$ cat config.mk
export PLATFORM = asap7
export DESIGN_NAME = rom_pair_streamer
export DESIGN_NICKNAME = d
export VERILOG_FILES = /design/src/rtl/rom_pair_streamer_pkg.sv /design/src/rtl/rom_pair_streamer_out.sv /design/src/rtl/rom_pair_streamer.sv
export SDC_FILE = /design/constraint.sdc
export NUM_CORES = 1
export LEC_CHECK = 0
export ABC_AREA = 1
export CORE_MARGIN = 1
export CORE_UTILIZATION = 65
export CORNER = TC
export CTS_BUF_LIST = BUFx16f_ASAP7_75t_R
export DETAILED_ROUTE_END_ITERATION = 8
export DONT_BUFFER_PORTS = 1
export PLACE_DENSITY = 0.93
export SYNTH_ARGS = -nofsm -noshare
export SYNTH_HDL_FRONTEND = slang
export SYNTH_SLANG_ARGS = --single-unit
$ cat constraint.sdc
# times in ps, capacitances in fF
create_clock -name clk -period 730 [get_ports clk]
set_input_delay 73 -clock clk [delete_from_list [all_inputs] [get_ports clk]]
set_output_delay 73 -clock clk [all_outputs]
set_load 10 [all_outputs]
$ cat src/rtl/rom_pair_streamer_pkg.sv
// Shared definitions for the ROM pair streamer: default geometry, the
// controller state encoding and the number of pixel pairs in one frame.
package rom_pair_streamer_pkg;

    localparam int IMG_W_DEF  = 64;
    localparam int IMG_H_DEF  = 64;
    localparam int ADDR_W_DEF = 12;
    localparam int DATA_W_DEF = 13;

    // Two pixels per beat, so a default frame is 64*64/2 = 2048 beats.
    localparam int FRAME_PAIRS = IMG_W_DEF * IMG_H_DEF / 2;

    typedef enum logic [1:0] {
        ST_IDLE  = 2'd0,
        ST_FETCH = 2'd1,
        ST_DRAIN = 2'd2,
        ST_DONE  = 2'd3
    } state_t;

endpackage

$ cat src/rtl/rom_pair_streamer_out.sv
// pair_out_reg: single-entry valid/ready output register for one pixel pair.
// Data holds while valid is high and ready is low; 'clear' drops the pair.
// Optional end-of-line flag is present when ROM_PAIR_STREAMER_EOL_EN is defined.
module pair_out_reg #(
    parameter int DATA_W = 13
) (
    input  logic              clk,
    input  logic              rst_n,
    input  logic              clear_i,
    input  logic              load_i,
    input  logic [DATA_W-1:0] pix0_i,
    input  logic [DATA_W-1:0] pix1_i,
    input  logic              last_i,
`ifdef ROM_PAIR_STREAMER_EOL_EN
    input  logic              eol_i,
    output logic              eol_o,
`endif
    input  logic              ready_i,
    output logic              valid_o,
    output logic [DATA_W-1:0] pix0_o,
    output logic [DATA_W-1:0] pix1_o,
    output logic              last_o
);

    logic              valid_q, valid_d;
    logic              last_q,  last_d;
    logic [DATA_W-1:0] pix0_q,  pix0_d;
    logic [DATA_W-1:0] pix1_q,  pix1_d;
`ifdef ROM_PAIR_STREAMER_EOL_EN
    logic              eol_q,   eol_d;
`endif

    // Next-state: clear beats load, load beats a plain drain.
    always_comb begin
        valid_d = valid_q;
        last_d  = last_q;
        pix0_d  = pix0_q;
        pix1_d  = pix1_q;
`ifdef ROM_PAIR_STREAMER_EOL_EN
        eol_d   = eol_q;
`endif
        if (clear_i) begin
            valid_d = 1'b0;
            last_d  = 1'b0;
`ifdef ROM_PAIR_STREAMER_EOL_EN
            eol_d   = 1'b0;
`endif
        end else if (load_i) begin
            valid_d = 1'b1;
            last_d  = last_i;
            pix0_d  = pix0_i;
            pix1_d  = pix1_i;
`ifdef ROM_PAIR_STREAMER_EOL_EN
            eol_d   = eol_i;
`endif
        end else if (ready_i) begin
            valid_d = 1'b0;
            last_d  = 1'b0;
`ifdef ROM_PAIR_STREAMER_EOL_EN
            eol_d   = 1'b0;
`endif
        end
    end

    // Output register state with asynchronous clear.
    always_ff @(posedge clk or negedge rst_n) begin
        if (!rst_n) begin
            valid_q <= 1'b0;
            last_q  <= 1'b0;
            pix0_q  <= '0;
            pix1_q  <= '0;
`ifdef ROM_PAIR_STREAMER_EOL_EN
            eol_q   <= 1'b0;
`endif
        end else begin
            valid_q <= valid_d;
            last_q  <= last_d;
            pix0_q  <= pix0_d;
            pix1_q  <= pix1_d;
`ifdef ROM_PAIR_STREAMER_EOL_EN
            eol_q   <= eol_d;
`endif
        end
    end

    assign valid_o = valid_q;
    assign last_o  = last_q;
    assign pix0_o  = pix0_q;
    assign pix1_o  = pix1_q;
`ifdef ROM_PAIR_STREAMER_EOL_EN
    assign eol_o   = eol_q;
`endif

endmodule

$ cat src/rtl/rom_pair_streamer.sv
// rom_pair_streamer: walks a dual-port combinational ROM two pixels at a time
// (even address on port 1, odd on port 2) and streams the pairs out over a
// valid/ready interface, one full frame per start request.
// Optional feature macro: ROM_PAIR_STREAMER_EOL_EN adds the out_eol flag.
module rom_pair_streamer
    import rom_pair_streamer_pkg::*;
#(
    parameter int IMG_W  = IMG_W_DEF,
    parameter int IMG_H  = IMG_H_DEF,
    parameter int ADDR_W = ADDR_W_DEF,
    parameter int DATA_W = DATA_W_DEF
) (
    input  logic              clk,
    input  logic              rst_n,
    input  logic              start,
    input  logic              abort,
    output logic              busy,
    output logic              done,
    output logic [ADDR_W-1:0] rom_addr1,
    output logic [ADDR_W-1:0] rom_addr2,
    input  logic [DATA_W-1:0] rom_data1,
    input  logic [DATA_W-1:0] rom_data2,
    output logic              out_valid,
    input  logic              out_ready,
    output logic [DATA_W-1:0] out_pix0,
    output logic [DATA_W-1:0] out_pix1,
`ifdef ROM_PAIR_STREAMER_EOL_EN
    output logic              out_eol,
`endif
    output logic              out_last
);

    // Address of the even pixel of the final pair in the frame.
    localparam logic [ADDR_W-1:0] LAST_PTR = ADDR_W'(IMG_W * IMG_H - 2);

`ifdef ROM_PAIR_STREAMER_EOL_EN
    // IMG_W is a power of two, so the column is just the low address bits.
    localparam int               COL_W    = $clog2(IMG_W);
    localparam logic [COL_W-1:0] COL_LAST = COL_W'(IMG_W - 2);
    logic eol_in;
`endif

    state_t            state_q, state_d;
    logic [ADDR_W-1:0] ptr_q,   ptr_d;
    logic              load;
    logic              clear;
    logic              last_in;

    // Controller: next state, pointer update and output-register control.
    // Abort in any active state takes priority over start and handshake.
    always_comb begin
        state_d = state_q;
        ptr_d   = ptr_q;
        load    = 1'b0;
        clear   = 1'b0;
        last_in = 1'b0;
        if (abort && (state_q != ST_IDLE)) begin
            state_d = ST_IDLE;
            ptr_d   = '0;
            clear   = 1'b1;
        end else begin
            case (state_q)
                ST_IDLE: begin
                    if (start) begin
                        ptr_d   = '0;
                        state_d = ST_FETCH;
                    end
                end
                ST_FETCH: begin
                    if (!out_valid || out_ready) begin
                        load = 1'b1;
                        if (ptr_q == LAST_PTR) begin
                            // Final pair: hold the pointer rather than wrap to 0.
                            last_in = 1'b1;
                            state_d = ST_DRAIN;
                        end else begin
                            ptr_d = ptr_q + ADDR_W'(2);
                        end
                    end
                end
                ST_DRAIN: begin
                    if (out_valid && out_ready && out_last) begin
                        state_d = ST_DONE;
                    end
                end
                ST_DONE: begin
                    state_d = ST_IDLE;
                end
                default: begin
                    state_d = ST_IDLE;
                end
            endcase
        end
    end

    // Controller state and pointer registers.
    always_ff @(posedge clk or negedge rst_n) begin
        if (!rst_n) begin
            state_q <= ST_IDLE;
            ptr_q   <= '0;
        end else begin
            state_q <= state_d;
            ptr_q   <= ptr_d;
        end
    end

    assign rom_addr1 = ptr_q;
    assign rom_addr2 = ptr_q + ADDR_W'(1);
    assign busy      = (state_q == ST_FETCH) || (state_q == ST_DRAIN);
    assign done      = (state_q == ST_DONE);

`ifdef ROM_PAIR_STREAMER_EOL_EN
    assign eol_in = (ptr_q[COL_W-1:0] == COL_LAST);
`endif

    pair_out_reg #(
        .DATA_W (DATA_W)
    ) u_out (
        .clk     (clk),
        .rst_n   (rst_n),
        .clear_i (clear),
        .load_i  (load),
        .pix0_i  (rom_data1),
        .pix1_i  (rom_data2),
        .last_i  (last_in),
`ifdef ROM_PAIR_STREAMER_EOL_EN
        .eol_i   (eol_in),
        .eol_o   (out_eol),
`endif
        .ready_i (out_ready),
        .valid_o (out_valid),
        .pix0_o  (out_pix0),
        .pix1_o  (out_pix1),
        .last_o  (out_last)
    );

endmodule

Word level (Yosys, flattened, before mapping)
Cells that the tools add are included.
{"block": "classes", "n_addsub": 2, "mul": 0, "n_div": 0, "magnitude_cmp": 0, "eq_ne": 9, "shifts": 0, "n_mux": 24, "bitwise_logic": 1, "n_reduce_logical": 13}
{"cell": "$mux W12", "n": 4}
{"cell": "$pmux W12 S2", "n": 1}
{"cell": "$ne A3 B3 Y1 const B", "n": 5}
{"cell": "$mux W1", "n": 13}
{"cell": "$add A12 B1 Y12 const B", "n": 1}
{"cell": "$add A12 B2 Y12 const B", "n": 1}
{"cell": "$eq A12 B12 Y1 const B", "n": 1}
{"cell": "$mux W2", "n": 5}
{"cell": "$pmux W2 S4", "n": 1}
{"cell": "$reduce_and A4 Y1", "n": 2}
{"cell": "$reduce_bool A3 Y1", "n": 2}
{"cell": "$eq A2 B2 Y1 const B", "n": 2}
{"cell": "$logic_and A1 B1 Y1", "n": 3}
{"cell": "$eq A2 B1 Y1 const B", "n": 1}
{"cell": "$logic_not A2 Y1", "n": 1}
{"cell": "$logic_or A1 B1 Y1", "n": 2}
{"cell": "$reduce_and A2 Y1", "n": 1}
{"cell": "$reduce_bool A2 Y1", "n": 1}
{"cell": "$logic_not A1 Y1", "n": 1}
{"cell": "$not A1 Y1", "n": 1}
{"block": "word_totals", "regBits": 42, "latch_bits": 0, "ram_bits": 0, "mem_bits_ro": 0, "word_cells": 55, "mem_count": 0}

Depth between registers and ports, before layout
Gate-level depths: netlist (run 1).
{"block": "logic_depth", "word_depth": 7, "ltp_mapped": 8, "depth_no_buf": 7}

By module
A second synthesis (run 1) with hierarchy kept.
{"block": "hier_totals", "cells_unflattened": 306, "hier_area_um2": 45.081}
{"mod": "pair_out_reg", "instances": 1, "cells_per_inst": 156, "area_each_um2": 26.186}
{"mod": "rom_pair_streamer", "instances": 1, "cells_per_inst": 150, "area_each_um2": 18.896}

Least setup slack after synthesis (run 1)
OpenSTA, ideal clock, no wires.
{"block": "synth_path", "kind": "flip-flop to output port", "start": "register ptr_q[7], in the netlist rom_addr1[7]", "end": "output rom_addr2[7]", "arrival_ps": 189.9, "t_required_ps": 657.0, "setup_slack_ps": 467.1, "path_stages_with_launch": 3, "cell_sequence": "DFFASRHQNx1 -> INVx1 -> BUFx2"}
{"block": "synth_via", "elab_chain_cells": 1}
{"element": "start, declared", "line": "rom_pair_streamer.sv:44", "source": "logic [ADDR_W-1:0] ptr_q, ptr_d;"}
{"element": "start signal, assigned", "line": "rom_pair_streamer.sv:103", "source": "ptr_q <= ptr_d;"}
{"element": "$add A12 B1 Y12", "line": "rom_pair_streamer.sv:108", "source": "assign rom_addr2 = ptr_q + ADDR_W'(1);"}
{"element": "end, declared", "line": "rom_pair_streamer.sv:20", "source": "output logic [ADDR_W-1:0] rom_addr2,"}
Every way passes these cells.

Worst setup path in the final report (run 1)
{"block": "layout_path", "start": "register state_q[0]", "end": "register ptr_q[1], in the netlist rom_addr1[1]"}
{"block": "layout_via", "elab_chain_cells": 4, "word_cells_on_any_way": 11, "classes_between": "4 x eq/ne; 2 x mux; 5 x reduce/logical"}
{"element": "start, declared", "line": "rom_pair_streamer.sv:43", "source": "state_t state_q, state_d;"}
{"element": "start signal, assigned", "line": "rom_pair_streamer.sv:102", "source": "state_q <= state_d;"}
{"element": "$reduce_bool A2 Y1", "line": "rom_pair_streamer.sv:57", "source": "if (abort && (state_q != ST_IDLE)) begin"}
{"element": "$logic_and A1 B1 Y1", "line": "rom_pair_streamer.sv:57"}
{"element": "$ne A3 B3 Y1 (no source line) / $reduce_bool A3 Y1 (equally long branches)"}
{"element": "$reduce_and A4 Y1 (no source line)"}
Parallel ways exist; a longest one is shown, timed or not.
A chain may end at the register's enable or synchronous reset.

==> impl_metrics.tcl, run 1 <==
set metrics [dict create \
    max_freq_mhz 2730 \
    first_iter_violations 90 \
    grt_pass1_wl_um 982 \
    dp.cells 339 \
    synth_commonest_cells "53 x INVx1, 41 x DFFASRHQNx1, 30 x AO21x1" \
    setup_viol 0 \
    critPathMaxFanout 34 \
    row_count 26 \
    yosysMostFrequentCell "INVx1" \
    synth_top_area_share_pct 44.3 \
    layout.cells.non_filler 347 \
    root_buffer "BUFx16f" \
    ys_ff_latch 41 \
    cts_setup_buffers 0 \
    die_area_um2 87.3 \
    overflow 0 \
    yosysTopAreaCell "DFFASRHQNx1" \
    postCtsHoldBufs 0 \
    first_pass_iters 2 \
    worstPathArrival_ps 380 \
    fin_skew_ps 3.17 \
    drt-vias-per-instance 6.36 \
    fin_crit_sh_pct 50.2 \
    area_delta_synth_final_pct 9.81 \
    final_cell_area_um2 38.5 \
    pre_cts_ws_ps 363 \
    min_path_type "in2async" \
    synth_ff_type "DFFASRHQNx1" \
    via_count 2207 \
    relSlewSlack_pct 30.3 \
    syn-cell-area_um2 35.1 \
    cts_buffers 5 \
    startpoint_type "register" \
    postSynthCellCount 264 \
    cts_resized 0 \
    p_per_area_mw_per_mm2 9410 \
    worst_pin_slew_ps 223 \
    clk_pin_slew_ps 11 \
    drv_slew 0 \
    coreArea_um2 51.2 \
    placed_area_um2 36.7 \
    grt_max_degree 42 \
    die_y_um 9.35 \
    detail_route.wirelength_um 613 \
    power_uw 362 \
    ys_seq_area_share_pct 44.3 \
    cts_tree "done" \
    vdd_ir_drop_max_mv 2.75 \
    ys_warn_count 1 \
    clockBufferDepth 2 \
    cap_viol_max_count 0 \
    insertedDiodeCount 0 \
    synth_cell_types 27 \
    nNetsFinal 325 \
    drive_above_1_share_pct 11.2 \
    postLayoutCoreUtil_pct 75.3 \
    ios 85 \
    outcome "finished, final reports clean" \
    drtAntennaViolNets 0 \
    start_util_pct 68.5 \
    p_leak_nw 25.1 \
    die_w_um 9.35 \
    final.min_clock_period_ps 366 \
    register_area_um2 15.5 \
    criticalPathCategory "reg2reg" \
    dpl.hpwl_um 471 \
    rsz0062_at_grt "false" \
    numPortBuffers 0 \
    timing.hold.ws_ps 8.69 \
    clkLatencyLatePin_ps 40 \
    async_flop_share_pct 100 \
    ctsHtreeMaxLevel 2 \
    multi_input_area_um2 15.0 \
    required_ps 743 \
    post_synth.cell_area_avg_um2 0.133 \
    setup_ws_ps 364 \
    gp_congestion 0.512 \
    track_usage_pct 8.72 \
    nFillCells 265 \
    totalNegativeSetupSlack_ps 0 \
    end_kind "register" \
    synthTopCellsByArea "DFFASRHQNx1 44%, OAI21x1 9.0%, AO21x1 7.5%" \
    cts.sinks 41 \
    grt_pass1_vias 2047 \
    drc 0 \
    hold_viol 0 \
    wire_per_inst_um 1.77 \
]
cells in the final DEF, fill, tap and decap left out, types with 3 or more instances in the layout:
| master | netlist | layout |
|---|---|---|
| AND3x1 | 29 | 29 |
| AO21x1 | 30 | 30 |
| NAND2x2 | 4 | 4 |
| OAI21x1 | 27 | 27 |
| AND2x2 | 4 | 4 |
| INVx1 | 53 | 53 |
| DFFASRHQNx1 | 41 | 41 |
| INVx2 | 5 | 6 |
| XOR2x2 | 5 | 5 |
| TIEHIx1 | 1 | 42 |
| NAND2x1 | 13 | 13 |
| BUFx16f | 0 | 5 |
| NOR2x1 | 17 | 17 |
| NAND3x1 | 3 | 3 |
layout make-up:
| class | instances | share of cell area (%) |
|---|---|---|
| clock buffers | 5 | 4.16 |
| clock inverters | 3 | 0.568 |
| inverters | 59 | 7.04 |
| multi-input cells | 144 | 39.1 |
| flip-flops and latches | 41 | 40.3 |
| well taps | 52 | 3.94 |
| tie cells | 43 | 4.88 |
metal layers:
layer | global-route usage, % | routed length [um] | up-vias
M7 | 0 | 0 | -
M5 | 3.77 | 51 | 0
M2 | 18.5 | 190 | 1135
M4 | 4.50 | 94 | 60
M6 | 0 | 0 | 0
M3 | 16.4 | 276 | 185
M1 | - | - | 827
report_power, final:
group	leakage, nW	switching (mW)	internal, mW
clock network	2.79	0.0265	0.0488
registers	6.54	0.0127	0.0888
logic	15.8	0.150	0.0361
sequential cells by signal (all words and copies together) (netlist names):
register / count
state_q: 2
u_out.pix0_o: 13
rom_addr1: 11
u_out.pix1_o: 13
u_out.last_o: 1
u_out.valid_o: 1
path summary, 6_finish.rpt:
path / start / end / slack, ps / cells after the start
max: state_q[0]$_DFFE_PN0P_ / rom_addr1[1]$_DFFE_PN0P_ / 364 / 6
min: rst_n / rom_addr1[10]$_DFFE_PN0P_ / 9 / 0
max reg2reg: state_q[0]$_DFFE_PN0P_ / rom_addr1[1]$_DFFE_PN0P_ / 364 / 6
min reg2reg: rom_addr1[10]$_DFFE_PN0P_ / rom_addr1[10]$_DFFE_PN0P_ / 88 / 2
max in group asynchronous: rst_n / u_out.pix0_o[5]$_DFFE_PN0P_ / 697 / 0
min in group clk: abort / u_out.valid_o$_DFFE_PN0P_ / 47 / 2
critical path, stage by stage, from the launching register on:
cell	delay, ps
DFFASRHQNx1	99
NOR3x2	88
AOI21x1	44
NAND2x2	43
NOR2x2	22
INVx2	19
OAI21x1	15
cells by family (layout without fill, tap and decap cells):
kind of cell / after synthesis / after routing / synth area share [%]
other: 2 / 43 / 0.249
buffers and inverters: 77 / 67 / 12.6
AND/OR/NAND/NOR: 77 / 77 / 22.4
AO/OA/AOI/OAI: 62 / 62 / 18.2
flip-flops: 41 / 41 / 44.3
XOR/XNOR: 5 / 5 / 2.29
Note: power is estimated with default switching activity, not from simulation.
==> run 2, diff against run 1 <==
Settings changed: CORE_UTILIZATION 65 to 57, PLACE_DENSITY 0.93 to 0.87.
Clock period 730 ps to 330 ps, I/O delays scaled along.
==> impl_metrics.tcl, run 2 (synthesis results as in run 1) <==
set metrics [dict create \
    outcome "finished, final reports clean" \
    p_leak_nw 28.0 \
    cts.sinks 41 \
    vdd_ir_drop_max_mv 4.07 \
    drt-vias-per-instance 6.23 \
    r2r-start "state_q[1]$_DFFE_PN0P_" \
    hold_path_depth 2 \
    ff2ff_path_depth 7 \
    postCtsHoldBufs 1 \
    rsz0062_at_grt "false" \
    overflow 0 \
    first_pass_iters 4 \
    dp.cells 358 \
    totalNegativeSetupSlack_ps 0 \
    fin_crit_sh_pct 87.5 \
    grt_pass1_wl_um 1020 \
    die_area_um2 96.9 \
    cpPeakStageDelay_ps 93 \
    clk_pin_slew_ps 10 \
    criticalPathCategory "reg2reg" \
    cts_resized 0 \
    startpoint_type "register" \
    drtAntennaViolNets 0 \
    insertedDiodeCount 0 \
    clkLatencyLatePin_ps 40 \
    start_util_pct 59.7 \
    setup_ws_ps 41.4 \
    combPwrFrac_pct 52.3 \
    wire_per_inst_um 1.71 \
    nNetsFinal 341 \
    required_ps 349 \
    ctsHtreeMaxLevel 2 \
    p_sw_share_pct 51.7 \
    nFillCells 291 \
    first_iter_violations 75 \
    detail_route.wirelength_um 628 \
    ff2ff_setup_slack_ps 41 \
    end_kind "register" \
    r2r_end "rom_addr1[1]$_DFFE_PN0P_" \
    track_usage_pct 8.19 \
    dpl.hpwl_um 480 \
    final.min_clock_period_ps 289 \
    min_to "u_out.valid_o$_DFFE_PN0P_" \
    root_buffer "BUFx16f" \
    grt_pass1_vias 2145 \
    grt_max_degree 42 \
    drv_slew 0 \
    hold_viol 0 \
    drc 0 \
    p_per_area_mw_per_mm2 20400 \
    pre_cts_ws_ps 45.0 \
    die_w_um 9.84 \
    crit_chain "INVx5 -> NOR3x2 -> BUFx6f -> OAI21x1 -> NOR2x2 -> INVx2 -> OAI21x1" \
    worstPathArrival_ps 308 \
    cts_buffers 5 \
    p_sw_uw 423 \
    clockBufferDepth 2 \
    numPortBuffers 0 \
    min_path_type "in2reg" \
    final_common_cell "INVx1" \
    cts_tree "done" \
    crit_top_cell "OAI21x1" \
    cts_setup_buffers 0 \
    coreArea_um2 58.8 \
    fin_skew_ps 2.11 \
    p_seq_share_pct 27.2 \
    gp_congestion 0.495 \
    die_y_um 9.84 \
    setup_viol 0 \
    p_clk_share_pct 20.5 \
    via_count 2285 \
    ios 85 \
    p_int_uw 394 \
    final_cell_mix "53 x INVx1, 42 x TIEHIx1, 41 x DFFASRHQNx1" \
    row_count 28 \
    worstHoldStart "abort" \
    layout.cells.non_filler 367 \
    area_delta_synth_final_pct 14.3 \
    cap_viol_max_count 0 \
    worst_pin_slew_ps 184 \
    crit_path_top_delay_cell "DFFASRHQNx1" \
    max_freq_mhz 3460 \
    relSlewSlack_pct 42.4 \
    critPathMaxFanout 33 \
    drive_above_1_share_pct 15.8 \
]
==> run 2: how the worst max path moves through the flow <==
stage                                   startpoint                       end  slack, ps  cells after the start
after global routing        state_q[1]$_DFFE_PN0P_  rom_addr1[1]$_DFFE_PN0P_         36                      7
after CTS                   state_q[1]$_DFFE_PN0P_  rom_addr1[4]$_DFFE_PN0P_         49                      7
after global placement      state_q[1]$_DFFE_PN0P_  rom_addr1[8]$_DFFE_PN0P_         54                      7
after detailed placement    state_q[1]$_DFFE_PN0P_  rom_addr1[7]$_DFFE_PN0P_         45                      7
after floorplan           rom_addr1[3]$_DFFE_PN0P_  rom_addr1[8]$_DFFE_PN0P_         69                      6
final                       state_q[1]$_DFFE_PN0P_  rom_addr1[1]$_DFFE_PN0P_         41                      7
==> run 2: final cells by class <==
class	instances	area, um2	area share [%]
sequential	41	15.5	38.8
multi-input combinational	144	15.0	37.5
inverter	59	2.71	6.77
tie	43	1.88	4.69
tap	56	1.63	4.07
clock buffer	5	1.60	4.00
timing repair buffer	16	1.44	3.60
clock inverter	3	0.219	0.546
==> run 2: power by group through the flow <==
stage | clock network (mW) | registers, mW | logic (mW)
2_1_floorplan | 0 | 0.214 | 0.422
3_3_place_gp | 0 | 0.224 | 0.422
3_5_place_dp | 0 | 0.225 | 0.424
4_1_cts | 0.169 | 0.222 | 0.428
5_1_grt | 0.173 | 0.225 | 0.440
6_report | 0.168 | 0.222 | 0.427
==> run 2: metal layers <==
| metal | GRT usage, % | vias up | wire, um |
|---|---|---|---|
| M4 | 4.16 | 57 | 92 |
| M2 | 17.5 | 1196 | 207 |
| M3 | 15.0 | 173 | 284 |
| M1 | - | 859 | - |
| M5 | 3.86 | 0 | 44 |
| M7 | 0 | - | 0 |
| M6 | 0 | 0 | 0 |
==> run 2: through the flow <==
stage / cell area [um2] / power (mW) / utilization (%) / hold WS (ps)
2_1_floorplan: 36.9 / 0.636 / - / 11.8
3_3_place_gp: 38.2 / 0.645 / 65.0 / 12.6
3_5_place_dp: 38.2 / 0.648 / 65.0 / 12.4
4_1_cts: 40.1 / 0.820 / 68.2 / 6.60
5_1_grt: 40.1 / 0.839 / 68.2 / 7.59
6_report: 40.1 / 0.817 / 68.2 / 7.45
==> run 2: worst max-delay path, delay by kind of cell (launching register included) <==
| kind | cells | cell delay [ps] |
|---|---|---|
| buffers and inverters | 3 | 68 |
| and+or+nand+nor | 2 | 36 |
| AOI/OAI and AO/OA | 2 | 51 |
| DFF | 1 | 93 |
==> run 3, diff against run 2 <==
Settings changed: CORE_UTILIZATION 57 to 58, PLACE_DENSITY 0.87 to 0.88, SYNTH_HIERARCHICAL set to 1, SYNTH_MINIMUM_KEEP_SIZE set to 0.
==> impl_metrics.tcl, run 3 <==
set metrics [dict create \
    final_cell_area_um2 49.1 \
    synth_commonest_cells "49 x INVx1, 47 x OAI21x1, 41 x DFFASRHQNx1" \
    cpPeakStageDelay_ps 89 \
    cap_viol_max_count 0 \
    clkLatencyLatePin_ps 41 \
    p_leak_nw 32.6 \
    ios 85 \
    synth_top_area_share_pct 34.5 \
    numPortBuffers 0 \
    post_synth.cell_area_avg_um2 0.147 \
    via_count 2610 \
    rsz0062_at_grt "false" \
    m2Wirelength_um 246 \
    synthXorXnorAreaFrac_pct 1.42 \
    crit_chain "INVx3 -> NAND3x2 -> NOR2x1 -> BUFx6f -> NAND3x2 -> NAND2x2" \
    detail_route.wirelength_um 771 \
    grt_pass1_wl_um 1220 \
    synth_cell_types 32 \
    ys_ff_latch 41 \
    dr_wl_m3_um 369 \
    start_util_pct 59.6 \
    crit_top_cell "NAND3x2" \
    r2r_end "u_out/pix0_o[4]$_DFFE_PN0P_" \
    final_common_cell "INVx1" \
    worstPathArrival_ps 333 \
    clk_pin_slew_ps 12 \
    row_count 32 \
    min_to "u_out/pix0_o[1]$_DFFE_PN0P_" \
    drv_slew 0 \
    placed_area_um2 46.8 \
    first_iter_violations 44 \
    insertedDiodeCount 0 \
    overflow 0 \
    hold_viol 0 \
    fin_crit_sh_pct 90.5 \
    final_cell_mix "49 x INVx1, 47 x OAI21x1, 42 x TIEHIx1" \
    ys_seq_area_share_pct 34.5 \
    required_ps 364 \
    totalNegativeSetupSlack_ps 0 \
    async_flop_share_pct 100 \
    ff2ff_path_depth 6 \
    postSynthCellCount 306 \
    dp.cells 402 \
    drive_above_1_share_pct 22.2 \
    wire_per_inst_um 1.86 \
    ys_warn_count 33 \
    end_kind "register" \
    dpl.hpwl_um 586 \
    vdd_ir_drop_max_mv 4.88 \
    clockBufferDepth 2 \
    crit_path_top_delay_cell "DFFASRHQNx1" \
    track_usage_pct 8.40 \
    criticalPathCategory "reg2reg" \
    grt_pass1_vias 2520 \
    die_y_um 10.8 \
    worst_pin_slew_ps 182 \
    cts_tree "done" \
    drtAntennaViolNets 0 \
    first_pass_iters 3 \
    ctsHtreeMaxLevel 2 \
    setup_viol 0 \
    synthSimpleGateAreaFrac_pct 35.6 \
    wl_m4_um 101 \
    yosysMostFrequentCell "INVx1" \
    outcome "finished, final reports clean" \
    worstHoldStart "rom_data1[1]" \
    p_per_area_mw_per_mm2 19800 \
    synth_comb_area_leader "simple AND/OR/NAND/NOR gates" \
    yosysTopAreaCell "DFFASRHQNx1" \
    nNetsFinal 381 \
    layout.cells.non_filler 415 \
    cts_setup_buffers 0 \
    drc 0 \
    hold_path_depth 2 \
    r2r-start "state_q[0]$_DFFE_PN0P_" \
    critPathMaxFanout 29 \
    synth-compound-area-share_pct 14.8 \
    die_w_um 10.8 \
    cts.sinks 41 \
    cts_buffers 5 \
    min_path_type "in2reg" \
    max_freq_mhz 3350 \
    relSlewSlack_pct 43.1 \
    die_area_um2 117 \
    fin_skew_ps 2.51 \
    gp_congestion 0.515 \
    syn-cell-area_um2 45.1 \
    synth_ff_type "DFFASRHQNx1" \
    ff2ff_setup_slack_ps 31 \
    synth_adder_area_share_pct 0 \
    grt_max_degree 42 \
    drt-vias-per-instance 6.29 \
    root_buffer "BUFx16f" \
    final.min_clock_period_ps 299 \
    synthTopCellsByArea "DFFASRHQNx1 34%, OAI21x1 12%, NAND3x2 7.8%" \
    coreArea_um2 75.6 \
    area_delta_synth_final_pct 8.86 \
    startpoint_type "register" \
]
run 3: worst max path at each step:
stage	from	end	slack, ps	cells after the start
floorplan	u_out/valid_o$_DFFE_PN0P_	u_out/pix0_o[0]$_DFFE_PN0P_	31	9
global placement	state_q[0]$_DFFE_PN0P_	u_out/last_o$_DFFE_PN0P_	37	7
detailed placement	state_q[0]$_DFFE_PN0P_	u_out/last_o$_DFFE_PN0P_	28	7
CTS	state_q[0]$_DFFE_PN0P_	u_out/last_o$_DFFE_PN0P_	34	7
global route	state_q[0]$_DFFE_PN0P_	u_out/last_o$_DFFE_PN0P_	23	7
finish	state_q[0]$_DFFE_PN0P_	u_out/pix0_o[4]$_DFFE_PN0P_	31	6
run 3: critical path: cells and delay by family, from the launching register on:
kind	cells	cell delay, ps
buffers and inverters	2	70
flip-flops	1	89
AND/OR/NAND/NOR	4	111
run 3: power by group:
part / internal, mW / switching, mW
Clock: 0.109 / 0.0660
Combinational: 0.117 / 0.454
Sequential: 0.198 / 0.0280
Total: 0.425 / 0.548
run 3: area by class of cell:
type	count	area, um2
Fill cell	373	26.5
Clock inverter	3	0.262
Multi-Input combinational cell	183	23.4
Tap cell	64	1.87
Timing Repair Buffer	18	1.62
Clock buffer	5	1.60
Sequential cell	41	15.5
Inverter	58	2.92
Tie cell	43	1.88
run 3: kinds of logic after synthesis:
group,after synthesis
AOI/OAI and AO/OA,58
xor gates and xnor gates,4
buffers and inverters,79
DFF,41
other,3
and+or+nand+nor,121
run 3: repair_timing:
item,4_1_cts,5_1_grt
hold buffers,1,4
gates resized for setup,0,0
endpoints found under the setup margin,0,0
endpoints found under the hold margin,41,4
run 3: layer usage:
metal,up-vias,track usage (%),part of all wire (%)
M1,967,-,-
M5,0,3.37,7.0
M2,1422,17.5,32
M3,169,16.7,48
M6,0,0,0
M7,-,0,0
M4,52,3.67,13
run 3: through the flow:
step | hold slack (ps) | utilization, % | total power, mW | worst slack, ps
5_1_grt | 0.0648 | 64.9 | 1.00 | 23.1
4_1_cts | 0.299 | 64.5 | 0.975 | 33.6
2_1_floorplan | 11.8 | - | 0.808 | 30.9
3_3_place_gp | 12.5 | 62.0 | 0.790 | 36.6
6_report | 0.551 | 64.9 | 0.972 | 31.4
3_5_place_dp | 12.4 | 62.0 | 0.797 | 28.1
